===== config.mk =====
export PLATFORM = asap7
export DESIGN_NAME = img_win_ctl
export DESIGN_NICKNAME = d
export VERILOG_FILES = /design/src/rtl/img_win_ctl.sv
export SDC_FILE = /design/constraint.sdc
export NUM_CORES = 1
export LEC_CHECK = 0
export BUFFER_PORTS_ARGS = -buffer_cell BUFx4_ASAP7_75t_R
export CORE_UTILIZATION = 35
export CORNER = BC
export CTS_CLUSTER_DIAMETER = 30
export CTS_CLUSTER_SIZE = 8
export DETAILED_ROUTE_END_ITERATION = 8
export HOLD_SLACK_MARGIN = 5.0
export PLACE_DENSITY = 0.56
export SYNTH_ARGS = -nofsm -noshare
export SYNTH_HDL_FRONTEND = slang
export SYNTH_SLANG_ARGS = --single-unit

===== constraint.sdc =====
# times in ps, capacitances in fF
create_clock -name clk -period 700 [get_ports clk]
set_input_delay 140 -clock clk [delete_from_list [all_inputs] [get_ports clk]]
set_output_delay 140 -clock clk [all_outputs]
set_load 1 [all_outputs]

===== src/rtl/img_win_ctl.sv =====
// Sliding-window frame controller: reads KROWS stacked words per column, runs the
// window pipeline PIX_PER_WORD cycles per word and writes one result word per column.
module img_win_ctl #(
    parameter int COL_MAX      = 600,
    parameter int ROW_MAX      = 400,
    parameter int PIX_PER_WORD = 4,
    parameter int KROWS        = 3,
    parameter int AW           = 20
) (
    input  logic                       clk,
    input  logic                       rst,
    input  logic                       start_i,
    input  logic                       abort_i,
    input  logic                       cont_i,
    input  logic [AW-1:0]              src_base_i,
    input  logic [AW-1:0]              dst_base_i,
    output logic                       bus_cs_n,
    output logic                       bus_we_o,
    output logic [AW-1:0]              bus_addr_o,
    input  logic                       bus_ack_i,
    output logic [KROWS-1:0]           load_o,
    output logic                       en_pipe,
    output logic                       busy,
    output logic                       done,
    output logic                       aborted,
    output logic [$clog2(ROW_MAX)-1:0] row_o
);

    localparam int WORDS = COL_MAX / PIX_PER_WORD;
    localparam int OROWS = ROW_MAX - KROWS + 1;
    localparam int RW    = $clog2(ROW_MAX);
    localparam int CW    = (WORDS > 1) ? $clog2(WORDS) : 1;
    localparam int KW    = $clog2(KROWS);
    localparam int PW    = (PIX_PER_WORD > 1) ? $clog2(PIX_PER_WORD) : 1;

    localparam logic [RW-1:0] R_LAST  = RW'(OROWS - 1);
    localparam logic [CW-1:0] C_LAST  = CW'(WORDS - 1);
    localparam logic [KW-1:0] K_LAST  = KW'(KROWS - 1);
    localparam logic [PW-1:0] P_LAST  = PW'(PIX_PER_WORD - 1);
    localparam logic [AW-1:0] WORDS_A = AW'(WORDS);

    typedef enum logic [2:0] {IDLE, RD, RUN, WR, FLUSH} state_t;

    state_t          state, state_d;
    logic [RW-1:0]   row, row_d;
    logic [CW-1:0]   col, col_d;
    logic [KW-1:0]   k, k_d;
    logic [PW-1:0]   cyc, cyc_d;
    logic            flush, flush_d;
    logic            pend, pend_d;
    logic [AW-1:0]   src, src_d, dst, dst_d;
    logic            cs_n_d, we_d, done_d, aborted_d;
    logic [AW-1:0]   addr_d, rd_addr, wr_addr;

    assign rd_addr = src + (AW'(row) + AW'(k)) * WORDS_A + AW'(col);
    assign wr_addr = dst + AW'(row) * WORDS_A
                   + (flush ? AW'(WORDS - 1) : (AW'(col) - AW'(1)));
    assign busy    = (state != IDLE);
    assign row_o   = row;

    always_ff @(posedge clk) begin
        if (rst) begin
            state      <= IDLE;
            row        <= '0;
            col        <= '0;
            k          <= '0;
            cyc        <= '0;
            flush      <= 1'b0;
            pend       <= 1'b0;
            src        <= '0;
            dst        <= '0;
            bus_cs_n   <= 1'b1;
            bus_we_o   <= 1'b0;
            bus_addr_o <= '0;
            done       <= 1'b0;
            aborted    <= 1'b0;
        end else begin
            state      <= state_d;
            row        <= row_d;
            col        <= col_d;
            k          <= k_d;
            cyc        <= cyc_d;
            flush      <= flush_d;
            pend       <= pend_d;
            src        <= src_d;
            dst        <= dst_d;
            bus_cs_n   <= cs_n_d;
            bus_we_o   <= we_d;
            bus_addr_o <= addr_d;
            done       <= done_d;
            aborted    <= aborted_d;
        end
    end

    // Bus states alternate an issue cycle (cs_n high) with a held request, which
    // yields the mandatory one-cycle gap between back-to-back transactions.
    always_comb begin
        state_d   = state;
        row_d     = row;
        col_d     = col;
        k_d       = k;
        cyc_d     = cyc;
        flush_d   = flush;
        pend_d    = pend;
        src_d     = src;
        dst_d     = dst;
        cs_n_d    = bus_cs_n;
        we_d      = bus_we_o;
        addr_d    = bus_addr_o;
        done_d    = 1'b0;
        aborted_d = 1'b0;
        load_o    = '0;
        en_pipe   = 1'b0;
        unique case (state)
            IDLE: begin
                if (start_i && !abort_i) begin
                    src_d   = src_base_i;
                    dst_d   = dst_base_i;
                    row_d   = '0;
                    col_d   = '0;
                    k_d     = '0;
                    cyc_d   = '0;
                    flush_d = 1'b0;
                    pend_d  = 1'b0;
                    state_d = RD;
                end
            end
            RD, WR: begin
                if (bus_cs_n) begin
                    if (pend || abort_i) begin
                        pend_d    = 1'b0;
                        aborted_d = 1'b1;
                        state_d   = IDLE;
                    end else begin
                        cs_n_d = 1'b0;
                        we_d   = (state == WR);
                        addr_d = (state == WR) ? wr_addr : rd_addr;
                    end
                end else if (!bus_ack_i) begin
                    if (abort_i) pend_d = 1'b1;
                end else begin
                    cs_n_d = 1'b1;
                    we_d   = 1'b0;
                    pend_d = 1'b0;
                    if (state == RD) load_o = KROWS'(1) << k;
                    if (pend || abort_i) begin
                        aborted_d = 1'b1;
                        state_d   = IDLE;
                    end else if (state == RD) begin
                        if (k != K_LAST) begin
                            k_d = k + KW'(1);
                        end else begin
                            k_d     = '0;
                            cyc_d   = '0;
                            state_d = RUN;
                        end
                    end else if (!flush) begin
                        if (col == C_LAST) begin
                            flush_d = 1'b1;
                            cyc_d   = '0;
                            state_d = FLUSH;
                        end else begin
                            col_d   = col + CW'(1);
                            state_d = RD;
                        end
                    end else if (row != R_LAST) begin
                        row_d   = row + RW'(1);
                        col_d   = '0;
                        flush_d = 1'b0;
                        state_d = RD;
                    end else begin
                        done_d = 1'b1;
                        if (cont_i) begin
                            row_d   = '0;
                            col_d   = '0;
                            flush_d = 1'b0;
                            src_d   = src_base_i;
                            dst_d   = dst_base_i;
                            state_d = RD;
                        end else begin
                            state_d = IDLE;
                        end
                    end
                end
            end
            RUN, FLUSH: begin
                en_pipe = 1'b1;
                if (abort_i) begin
                    aborted_d = 1'b1;
                    state_d   = IDLE;
                end else if (cyc != P_LAST) begin
                    cyc_d = cyc + PW'(1);
                end else begin
                    cyc_d = '0;
                    // The first column only primes the pipeline; nothing is written for it.
                    if (state == FLUSH || col != '0) begin
                        state_d = WR;
                    end else if (WORDS == 1) begin
                        flush_d = 1'b1;
                        state_d = FLUSH;
                    end else begin
                        col_d   = CW'(1);
                        state_d = RD;
                    end
                end
            end
            default: state_d = IDLE;
        endcase
    end

endmodule


-- After elaboration in Yosys (flattened, before gate mapping)
Cells that the tools add are included.
- bits in registers: 90
- latch bits: 0
- memory bits (writable): 0
- memory bits (read-only): 0
- bits of input ports: 46
- output and inout port bits: 38
- memories kept: 0
- add/subtract/negate cells: 10
- multipliers: 2
- div/mod/pow operators: 0
- order comparisons: 0
- equal/unequal tests: 32
- shifts and indexed selects: 1
- multiplexer cells: 105
- bitwise gates (word level): 4
- reduce and logical (&&, ||, !) cells: 23
- operators by type and width (cell ; number):
    $mux W20 ; 18
    $mux W8 ; 12
    $pmux W20 S2 ; 2
    $mux W9 ; 8
    $mux W3 ; 15
    $mux W2 ; 16
    $ne A2 B2 Y1 const B ; 15
    $mux W1 ; 26
    $ne A3 B3 Y1 const B ; 8
    $pmux W8 S3 ; 1
    $add A20 B17 Y20 ; 1
    $add A20 B18 Y20 ; 1
    $add A20 B20 Y20 ; 1
    $add A20 B8 Y20 ; 1
    $pmux W9 S2 ; 1
    $reduce_and A9 Y1 ; 2
    $mul A10 B7 Y17 const B ; 1
    $mul A9 B7 Y16 const B ; 1
    $ne A4 B4 Y1 const B ; 3
    $reduce_and A6 Y1 ; 2
    $reduce_and A11 Y1 ; 1
    $add A9 B2 Y10 ; 1
    $add A9 B1 Y9 const B ; 1
    $ne A9 B9 Y1 const B ; 1
    other kinds (26) ; 38

-- Depth between registers and ports, before layout
Gate-level depths: netlist (run 1).
- depth in word-level cells: 8
- depth in mapped cells: 32
- gate-level depth less buffers: 31

-- Worst setup path before layout (run 1)
Ideal clock, no wire load.
- kind: reg-to-reg
- start point: register row[1] (netlist: row_o[1])
- end point: register bus_addr_o[16]
- library setup time: 10.1 ps
- arrival: 806.9 ps
- setup slack: -117.0 ps
- stages on the path, launching flop included: 32
- path through: DFFHQNx1 > BUFx2 > INVx1 > FAx1 > BUFx3 > NOR3x1 > XNOR2x2 > INVx1 > FAx1 > INVx1 > FAx1 > INVx1 > FAx1 > INVx1 > OR3x1 > OR5x1 > OA211x2 > BUFx3 > OA21x2 > XNOR2x2 > XOR2x2 > FAx1 > INVx1 > FAx1 > INVx1 > AO21x1 > AO221x1 > OA211x2 > OR3x1 > XNOR2x1 > OR3x1 > OA211x2
- cells in the longest elaborated chain, start to end: 5
- elaborated cells on any way between the ends: 8
- ends and longest elaborated chain (item ; RTL line ; RTL):
    start, declared ; 45 ; logic [RW-1:0] row, row_d;
    start signal, assigned ; 79 ; row <= row_d;
    $add A9 B2 Y10 ; 55 ; assign rd_addr = src + (AW'(row) + AW'(k)) * WORDS_A + AW'(col);
    $mul A10 B7 Y17 ; 55 ;
    $add A20 B18 Y20 ; 55 ;
    $add A20 B8 Y20 ; 55 ;
    $mux W20 (*) ; 137 ; addr_d = (state == WR) ? wr_addr : rd_addr;
    end signal, assigned ; 89 ; bus_addr_o <= addr_d;
    end, declared ; 19 ; output logic [AW-1:0] bus_addr_o,
Mark *: on every way between the ends. The rest lies on a longest branch, timed or not.
A chain may end at the register's enable or synchronous reset.

-- Worst setup path after layout (run 1)
- start point: register row[0] (netlist: row_o[0])
- end point: register bus_addr_o[19]
Same word-level chain as after synthesis.

==> results.py, run 1 <==
metrics = {
    "run_status": {
        "status": "finished clean",
    },
    "clock_tree": {
        "cts-root-buf": "BUFx4",
        "cts_sinks": 90,
        "cts_made_buffers": 9,
        "htreeDepth": 3,
        "path_clk_slew_ps": 22,
        "clock_latency_ps": 54,
        "cts_max_path_buffers": 2,
        "cts_tree": "done",
    },
    "floorplanning": {
        "io_pins": 84,
        "die_width_microns": 22.7,
        "die-area_sq_um": 514,
        "num_rows": 76,
        "core-area_sq_um": 423,
        "start_util": 0.353,
        "die_h_microns": 22.7,
    },
    "final_layout": {
        "antenna_cells": 0,
        "fillCellCount": 2115,
        "fin_area_sq_um": 167,
        "drive_gt1_frac": 0.451,
        "area_growth_pct": 11.9,
        "layout.nets": 1447,
    },
    "placed_design": {
        "gp_congestion": 0.581,
        "port_buffers": 83,
        "place_area_sq_um": 163,
        "pre_cts_ws_ps": -25.8,
        "hpwl_microns": 2790,
    },
    "synth": {
        "syn_nets": 1336,
        "synth_cells": 1242,
        "ys_warn_count": 1,
        "netlist_top_cells_area": "DFFHQNx1 (18%), XNOR2x2 (11%), FAx1 (6.5%)",
        "synth-seq-cells": 90,
        "synth_simple_gate_area_share": 0.240,
        "synth_area_sq_um": 150,
        "synth_top_cell_by_area": "DFFHQNx1",
        "yosys.area_share.adder": 0.0980,
        "async_flop_share": 0,
        "synth_cell_types": 44,
        "yosys.area.top_type_share": 0.175,
        "synth_xor_area_frac": 0.157,
        "synthFlopType": "DFFHQNx1",
        "synth_comb_area_leader": "compound AO/OA/AOI/OAI gates",
        "synth_compound_area_frac": 0.251,
        "seq_area_frac_synth": 0.175,
        "synth.avg_cell_area_sq_um": 0.120,
    },
    "power": {
        "totalPowerFinal_mw": 1.83,
        "leakage_nw": 127,
        "powerDensity_mw_per_mm2": 10900,
        "vdd_drop_max_mv": 4.25,
    },
    "drt": {
        "routedWlPerCell_microns": 2.27,
        "finalWirelength_microns": 3420,
        "drt-initial-drc-count": 238,
        "route.detailed.drc": 0,
        "ant_nets": 0,
        "first_pass_iters": 4,
        "vias": 11000,
        "wl_m3_microns": 1680,
        "dr_wl_m4_microns": 228,
        "wirelength_m2_microns": 1430,
        "viasPerCell": 7.32,
    },
    "timing": {
        "final_max_slew_viol_count": 0,
        "timing_hold_violations_final": 0,
        "timing.final.ws_setup_ps": 20.3,
        "setup-violations-final": 0,
        "clock_skew_ps": 5.51,
        "maxSlewHeadroom": 0.482,
        "worstMarginPinSlew_ps": 166,
        "fin_setup_tns_ps": 0,
        "timing.final.crit_share": 0.971,
        "fmax_ghz": 1.47,
        "fin_crit_ps": 680,
    },
    "worst_setup_path": {
        "max_stage_delay_ps": 48,
        "crit_type": "reg -> reg",
        "reg2reg_from": "row_o[0]$_SDFFE_PP0P_",
        "cpMostUsedCell": "MAJx2",
        "cp.required_ps": 743,
        "r2r_cells": 31,
        "cp_max_fo": 3,
        "critPathArrivalTime_ps": 723,
        "regToRegEndpoint": "bus_addr_o[19]$_SDFFE_PP0P_",
        "end_kind": "register",
        "critPathLaunchType": "register",
        "r2r_slack_ps": 20,
        "slowest_stage": "DFFHQNx2",
    },
    "grt": {
        "grt.busiest_layer": "M2",
        "grt_pass1_wl_microns": 5290,
        "grt_pass1_vias": 10100,
        "grtUsageTotal": 0.0808,
        "grt_max_degree": 67,
        "m4_usage": 0.0176,
        "use_m3": 0.164,
        "m2_usage": 0.191,
        "overflow": 0,
    },
    "worst_hold_path": {
        "whs_endpoint": "bus_addr_o[6]$_SDFFE_PP0P_",
        "hold_start": "bus_addr_o[6]$_SDFFE_PP0P_",
        "min_path_type": "reg -> reg",
        "min_path_cells": 1,
    },
    "run": {
        "maxCapViolations": 0,
    },
}
flip-flops by register name, summed over array words and instances, names as in the netlist, 2 cells and up:
signal,count
bus_addr_o,20
col,8
cyc,2
dst,20
k,2
row_o,9
src,20
state,3
logic make-up (layout without fill, tap and decap cells):
| kind of cell | count (synthesis) | count (layout) |
|---|---|---|
| AOI/OAI and AO/OA | 320 | 320 |
| DFF | 90 | 90 |
| buffers and inverters | 213 | 328 |
| adders and majority gates | 85 | 85 |
| xor gates and xnor gates | 146 | 146 |
| and+or+nand+nor | 388 | 388 |
cell usage in the layout, fill, tap and decap left out, types with 6 or more instances in the layout:
cell type	Yosys	routed
DFFHQNx1	90	87
OR3x1	44	44
XOR2x2	37	37
AO32x1	6	6
OA211x2	83	83
INVx1	140	137
BUFx3	5	84
AO221x1	6	6
AO22x1	6	6
NAND3x1	8	8
OA21x2	40	40
AOI21x1	26	26
MAJx2	37	37
BUFx4	0	92
AND4x1	9	9
XNOR2x2	106	106
FAx1	48	48
AND3x1	66	66
OR4x1	18	18
NOR2x1	35	35
OR5x1	9	9
OR2x2	29	29
OAI21x1	37	37
NAND2x1	96	96
AO21x1	75	74
AND2x2	64	64
AOI211x1	14	14
power breakdown:
group | switching, mW | internal [mW] | leakage (nW)
Clock | 0.0726 | 0.0799 | 1.94
Combinational | 0.583 | 0.713 | 110
Sequential | 0.0755 | 0.308 | 14.8
Total | 0.731 | 1.10 | 127
routing by layer:
metal,part of all wire,vias to the layer above
M1,-,4374
M2,0.42,6171
M3,0.49,430
M4,0.067,69
M5,0.025,0
M6,0,0
M7,0,-
cell usage after synthesis, types with 29 or more instances:
cell type / instances
INVx1: 140
NAND2x1: 96
XNOR2x2: 106
FAx1: 48
BUFx2: 62
MAJx2: 37
AND2x2: 64
NOR2x1: 35
AO21x1: 75
OAI21x1: 37
XOR2x2: 37
OA21x2: 40
OR3x1: 44
DFFHQNx1: 90
OA211x2: 83
AND3x1: 66
OR2x2: 29
worst max path at each step:
stage	startpoint	end	slack [ps]	cells past startpoint
2_1_floorplan	row_o[1]$_SDFFE_PP0P_	bus_addr_o[16]$_SDFFE_PP0P_	-66	30
3_3_place_gp	row_o[1]$_SDFFE_PP0P_	bus_addr_o[19]$_SDFFE_PP0P_	-21	28
3_5_place_dp	row_o[1]$_SDFFE_PP0P_	bus_addr_o[19]$_SDFFE_PP0P_	-26	28
4_1_cts	row_o[0]$_SDFFE_PP0P_	bus_addr_o[16]$_SDFFE_PP0P_	0.4	28
5_1_grt	row_o[0]$_SDFFE_PP0P_	bus_addr_o[19]$_SDFFE_PP0P_	-1	31
6_report	row_o[0]$_SDFFE_PP0P_	bus_addr_o[19]$_SDFFE_PP0P_	20	31
worst max-delay path: cells and delay by family, from the launching register on:
kind	cells	cell delay, ps
flops	1	48
compound gates	7	114
buf+inv	6	91
fa+ha+maj	11	285
xor+xnor	2	44
simple gates	5	87
timing repair:
item,in CTS,in global routing
endpoints found under the setup margin,4,7
hold buffers,0,0
setup buffers,7,20
pin swaps,8,20
gates resized for setup,0,4
layout make-up:
class	instances	area [sq um]	area share
clock buffer	14	2.14	0.0128
clock inverter	1	0.102	0.000610
inverter	142	6.36	0.0380
multi-input combinational	939	112	0.667
sequential	90	26.3	0.157
tap	152	4.43	0.0265
timing repair buffer	171	16.4	0.0978
metrics by stage:
stage	hold slack, ps	utilization	instances
detailed placement	40.5	0.384	1467
global route	42.2	0.395	1509
floorplan	38.9	-	1242
finish	40.9	0.395	1509
global placement	40.3	0.384	1467
CTS	41.0	0.391	1489
(Power assumes the default switching activity.)
==> inputs of run 2 (changes only) <==
--- a/config.mk
+++ b/config.mk
@@ -12,7 +12,8 @@
 export CTS_CLUSTER_SIZE = 8
 export DETAILED_ROUTE_END_ITERATION = 8
 export HOLD_SLACK_MARGIN = 5.0
-export PLACE_DENSITY = 0.56
+export PLACE_DENSITY = 0.54
 export SYNTH_ARGS = -nofsm -noshare
 export SYNTH_HDL_FRONTEND = slang
 export SYNTH_SLANG_ARGS = --single-unit
+export TNS_END_PERCENT = 30
==> constraint.sdc (replaced) <==
# times in ps, capacitances in fF
create_clock -name clk -period 820 [get_ports clk]
set_input_delay 164 -clock clk [delete_from_list [all_inputs] [get_ports clk]]
set_output_delay 164 -clock clk [all_outputs]
set_load 1 [all_outputs]
==> run 2 against run 1 <==
  * Global-route usage about the same
  * Maximum frequency down 14%
  * Critical path depth down 4
  * Combinational power down 17%
  * Cell area down 4.3%
  * Via count down 1.6%
==> results.py, run 2 (synthesis gave the netlist of run 1 again) <==
metrics = {
    "run_status": {
        "status": "finished clean",
    },
    "final_layout": {
        "drive_gt1_frac": 0.415,
        "layout_commonest_cell": "INVx1",
        "area_growth_pct": 7.09,
        "layout.nets": 1377,
        "fin_area_sq_um": 160,
        "utilization": 0.378,
        "final_cells": 1440,
        "most-common-layout-cells": "INVx1 (140), XNOR2x2 (106), NAND2x1 (96)",
        "antenna_cells": 0,
        "fillCellCount": 2111,
        "largest_registers": "bus_addr_o x20, dst x20, src x20",
    },
    "placed_design": {
        "hpwl_microns": 2760,
        "port_buffers": 83,
        "place_area_sq_um": 159,
        "pre_cts_ws_ps": 26.0,
        "gp_congestion": 0.571,
        "dp_cells": 1424,
    },
    "floorplanning": {
        "start_util": 0.353,
        "die_width_microns": 22.7,
        "num_rows": 76,
        "die_h_microns": 22.7,
        "die-area_sq_um": 514,
        "io_pins": 84,
        "core-area_sq_um": 423,
    },
    "run": {
        "maxCapViolations": 0,
    },
    "drt": {
        "routedWlPerCell_microns": 2.35,
        "first_pass_iters": 4,
        "drt-initial-drc-count": 294,
        "viasPerCell": 7.55,
        "wirelength_m2_microns": 1390,
        "dr_wl_m4_microns": 217,
        "route.detailed.drc": 0,
        "finalWirelength_microns": 3380,
        "wl_m3_microns": 1690,
        "vias": 10900,
        "ant_nets": 0,
    },
    "worst_setup_path": {
        "crit_type": "reg -> reg",
        "r2r_slack_ps": 27,
        "critPathArrivalTime_ps": 837,
        "r2r_cells": 27,
        "cpMostUsedCell": "MAJx2",
        "cp_max_fo": 13,
        "end_kind": "register",
        "critPathLaunchType": "register",
        "slowest_stage": "FAx1",
        "cp.required_ps": 864,
        "max_stage_delay_ps": 83,
    },
    "clock_tree": {
        "cts_sinks": 90,
        "clock_latency_ps": 55,
        "cts_made_buffers": 9,
        "cts_tree": "done",
        "cts_hold_buf": 0,
        "postCtsSetupRepairBufs": 0,
        "cts_max_path_buffers": 2,
        "cts-root-buf": "BUFx4",
        "htreeDepth": 3,
        "path_clk_slew_ps": 23,
        "cts-resized-gates": 0,
    },
    "timing": {
        "fin_setup_tns_ps": 0,
        "clock_skew_ps": 5.89,
        "timing_hold_violations_final": 0,
        "final_max_slew_viol_count": 0,
        "maxSlewHeadroom": 0.333,
        "setup-violations-final": 0,
        "fin_crit_ps": 793,
        "worstMarginPinSlew_ps": 213,
        "fmax_ghz": 1.26,
        "timing.final.ws_setup_ps": 27.3,
        "timing.final.crit_share": 0.967,
        "rsz0062_at_grt": "no",
    },
    "grt": {
        "grt_pass1_wl_microns": 5260,
        "use_m3": 0.163,
        "m2_usage": 0.192,
        "overflow": 0,
        "grt.busiest_layer": "M2",
        "m4_usage": 0.0162,
        "grt_max_degree": 50,
        "grtUsageTotal": 0.0804,
        "grt_pass1_vias": 9933,
    },
    "power": {
        "leakage_nw": 117,
        "powerDensity_mw_per_mm2": 9440,
        "vdd_drop_max_mv": 4.13,
    },
    "worst_hold_path": {
        "min_path_cells": 1,
        "min_path_type": "reg -> reg",
    },
}
==> run 2: cell count changes in the layout (fill, tap and decap cells not counted), moves of 3 or more <==
cell and change:
DFFHQNx1 +3, DFFHQNx2 -3, INVx3 +3, INVx1 +3
BUFx3 -67
==> run 2: path summary, 6_finish.rpt <==
check,from,endpoint
max,row_o[2]$_SDFFE_PP0P_,bus_addr_o[19]$_SDFFE_PP0P_
min,bus_addr_o[13]$_SDFFE_PP0P_,bus_addr_o[13]$_SDFFE_PP0P_
max reg2reg,row_o[2]$_SDFFE_PP0P_,bus_addr_o[19]$_SDFFE_PP0P_
min reg2reg,bus_addr_o[13]$_SDFFE_PP0P_,bus_addr_o[13]$_SDFFE_PP0P_
==> run 2: final cells by class <==
cell class	instances	area [sq um]	area share
Clock buffer	11	1.15	0.00719
Tap cell	152	4.43	0.0277
Timing Repair Buffer	101	10.1	0.0631
Sequential cell	90	26.2	0.164
Multi-Input combinational cell	939	112	0.696
Clock inverter	5	0.452	0.00282
Inverter	142	6.27	0.0391
==> run 2: per-stage QoR <==
stage	power, mW	hold WS [ps]
6_report	1.51	40.8
5_1_grt	1.57	43.1
4_1_cts	1.53	41.0
3_5_place_dp	1.43	40.2
3_3_place_gp	1.42	40.3
2_1_floorplan	1.29	39.0
==> run 2: where the power goes <==
group / switching [mW] / leakage, nW / internal, mW
clock: 0.0651 / 1.20 / 0.0364
sequential: 0.0645 / 14.7 / 0.263
combinational: 0.493 / 101 / 0.591
==> run 2: routing by layer <==
metal  vias to the layer above  share of wire
M3                         458           0.50
M7                           -              0
M2                        6100           0.41
M1                        4238              -
M4                          68          0.064
M6                           0        0.00089
M5                           2          0.024
==> run 2: worst max-delay path, delay by kind of cell (launching register included) <==
family / cells / cell delay (ps)
AOI/OAI and AO/OA: 7 / 122
xor gates and xnor gates: 2 / 52
adders and majority gates: 11 / 405
buffers and inverters: 2 / 21
DFF: 1 / 71
and+or+nand+nor: 5 / 107
==> inputs of run 3 (changes only) <==
--- a/config.mk
+++ b/config.mk
@@ -6,14 +6,14 @@
 export NUM_CORES = 1
 export LEC_CHECK = 0
 export BUFFER_PORTS_ARGS = -buffer_cell BUFx4_ASAP7_75t_R
-export CORE_UTILIZATION = 35
+export CORE_UTILIZATION = 30
 export CORNER = BC
 export CTS_CLUSTER_DIAMETER = 30
 export CTS_CLUSTER_SIZE = 8
 export DETAILED_ROUTE_END_ITERATION = 8
 export HOLD_SLACK_MARGIN = 5.0
-export PLACE_DENSITY = 0.54
+export PLACE_DENSITY = 0.49
 export SYNTH_ARGS = -nofsm -noshare
 export SYNTH_HDL_FRONTEND = slang
 export SYNTH_SLANG_ARGS = --single-unit
-export TNS_END_PERCENT = 30
+export TNS_END_PERCENT = 10
==> run 3 against run 2 <==
  * Worst hold slack worse by 0.53 ps
  * Critical endpoint unchanged
  * Combinational power about the same
  * Register-to-register slack worse by 2 ps
  * First-iteration DRC count down 9.2%
  * Flip-flop and latch count did not move
  * Clock-buffer cell count grew 2
  * Cell area up 1.0%
==> results.py, run 3 (synthesis gave the netlist of run 1 again) <==
metrics = {
    "run_status": {
        "status": "finished clean",
    },
    "worst_setup_path": {
        "critPathArrivalTime_ps": 830,
        "cp_max_fo": 14,
        "crit_type": "reg -> reg",
        "cpMostUsedCell": "MAJx2",
        "cp.required_ps": 855,
        "r2r_slack_ps": 25,
        "critPathLaunchType": "register",
        "max_stage_delay_ps": 84,
        "slowest_stage": "FAx1",
        "end_kind": "register",
    },
    "timing": {
        "fmax_ghz": 1.26,
        "fin_crit_ps": 795,
        "rsz0062_at_grt": "no",
        "timing_hold_violations_final": 0,
        "setup-violations-final": 0,
        "final_max_slew_viol_count": 0,
        "maxSlewHeadroom": 0.303,
        "fin_setup_tns_ps": 0,
        "clock_skew_ps": 7.52,
        "worstMarginPinSlew_ps": 223,
        "timing.final.crit_share": 0.969,
    },
    "floorplanning": {
        "io_pins": 84,
        "die-area_sq_um": 592,
        "die_width_microns": 24.3,
        "start_util": 0.303,
        "die_h_microns": 24.3,
        "core-area_sq_um": 494,
        "num_rows": 82,
    },
    "clock_tree": {
        "cts_hold_buf": 0,
        "cts_made_buffers": 9,
        "path_clk_slew_ps": 16,
        "cts_sinks": 90,
        "clock_latency_ps": 49,
        "cts_max_path_buffers": 2,
        "postCtsSetupRepairBufs": 0,
        "cts-resized-gates": 0,
        "cts-root-buf": "BUFx8",
        "cts_tree": "done",
        "htreeDepth": 3,
    },
    "placed_design": {
        "hpwl_microns": 2840,
        "port_buffers": 83,
        "gp_congestion": 0.567,
        "place_area_sq_um": 159,
    },
    "drt": {
        "finalWirelength_microns": 3540,
        "routedWlPerCell_microns": 2.44,
        "dr_wl_m4_microns": 233,
        "route.detailed.drc": 0,
        "viasPerCell": 7.52,
        "drt-initial-drc-count": 267,
        "wirelength_m2_microns": 1490,
        "wl_m3_microns": 1740,
        "first_pass_iters": 4,
        "vias": 10900,
        "ant_nets": 0,
    },
    "final_layout": {
        "layout_commonest_cell": "INVx1",
        "most-common-layout-cells": "INVx1 (140), XNOR2x2 (106), NAND2x1 (96)",
        "drive_gt1_frac": 0.416,
        "fin_area_sq_um": 162,
        "layout.nets": 1378,
        "area_growth_pct": 8.21,
        "antenna_cells": 0,
        "largest_registers": "bus_addr_o x20, dst x20, src x20",
        "fillCellCount": 2379,
    },
    "run": {
        "maxCapViolations": 0,
    },
    "grt": {
        "overflow": 0,
        "grt_pass1_wl_microns": 5380,
        "grt_max_degree": 67,
        "grtUsageTotal": 0.0724,
        "grt_pass1_vias": 9760,
    },
    "power": {
        "vdd_drop_max_mv": 2.87,
        "leakage_nw": 118,
        "powerDensity_mw_per_mm2": 9720,
    },
    "worst_hold_path": {
        "min_path_type": "reg -> reg",
    },
}
## run 3: cell types whose count changed in the layout (fill, tap and decap cells not counted), moves of 2 or more
cell / change
BUFx8: +9
INVx3: -3
INVx6: -2
BUFx4: -9
INVx5: +3
## run 3: critical path: cells and delay by family, from the launching register on
kind,cells,cell delay (ps)
xor+xnor,2,53
compound gates,7,122
fa+ha+maj,11,410
simple gates,5,99
flops,1,42
buf+inv,3,48
## run 3: metrics by stage
step / cells / setup WS (ps) / util / power (mW) / hold slack (ps)
global placement: 1434 / 31.1 / 0.322 / 1.43 / 40.2
floorplan: 1242 / 3.04 / - / 1.29 / 39.0
global route: 1453 / 0.970 / 0.328 / 1.63 / 41.9
CTS: 1450 / 23.5 / 0.327 / 1.59 / 40.8
finish: 1453 / 25.1 / 0.328 / 1.57 / 40.3
detailed placement: 1434 / 18.4 / 0.322 / 1.43 / 40.1
## run 3: layout make-up
type	instances	area (sq um)	share of cell area
multi-input cells	939	112	0.689
flip-flops and latches	90	26.2	0.162
repair buffers	102	10.2	0.0633
inverters	142	6.27	0.0387
well taps	164	4.78	0.0295
clock buffers	13	2.48	0.0153
clock inverters	3	0.306	0.00189
## run 3: path summary, 6_finish.rpt
path / end / depth (start not counted) / start
max: bus_addr_o[19]$_SDFFE_PP0P_ / 28 / row_o[0]$_SDFFE_PP0P_
min: bus_addr_o[13]$_SDFFE_PP0P_ / 1 / bus_addr_o[13]$_SDFFE_PP0P_
max reg2reg: bus_addr_o[19]$_SDFFE_PP0P_ / 28 / row_o[0]$_SDFFE_PP0P_
min reg2reg: bus_addr_o[13]$_SDFFE_PP0P_ / 1 / bus_addr_o[13]$_SDFFE_PP0P_
## run 3: routing by layer
| metal | track usage | share of wire | vias up |
|---|---|---|---|
| M1 | - | - | 4238 |
| M2 | 0.173 | 0.42 | 6178 |
| M3 | 0.145 | 0.49 | 455 |
| M4 | 0.0159 | 0.066 | 62 |
| M5 | 0.0175 | 0.023 | 0 |
| M6 | 0 | 0 | 0 |
| M7 | 0 | 0 | - |
## run 3: power breakdown
| part | total (mW) | internal (mW) | switching, mW |
|---|---|---|---|
| clock network | 0.151 | 0.0826 | 0.0681 |
| logic | 1.09 | 0.592 | 0.499 |
| registers | 0.330 | 0.264 | 0.0660 |
| total | 1.57 | 0.939 | 0.634 |
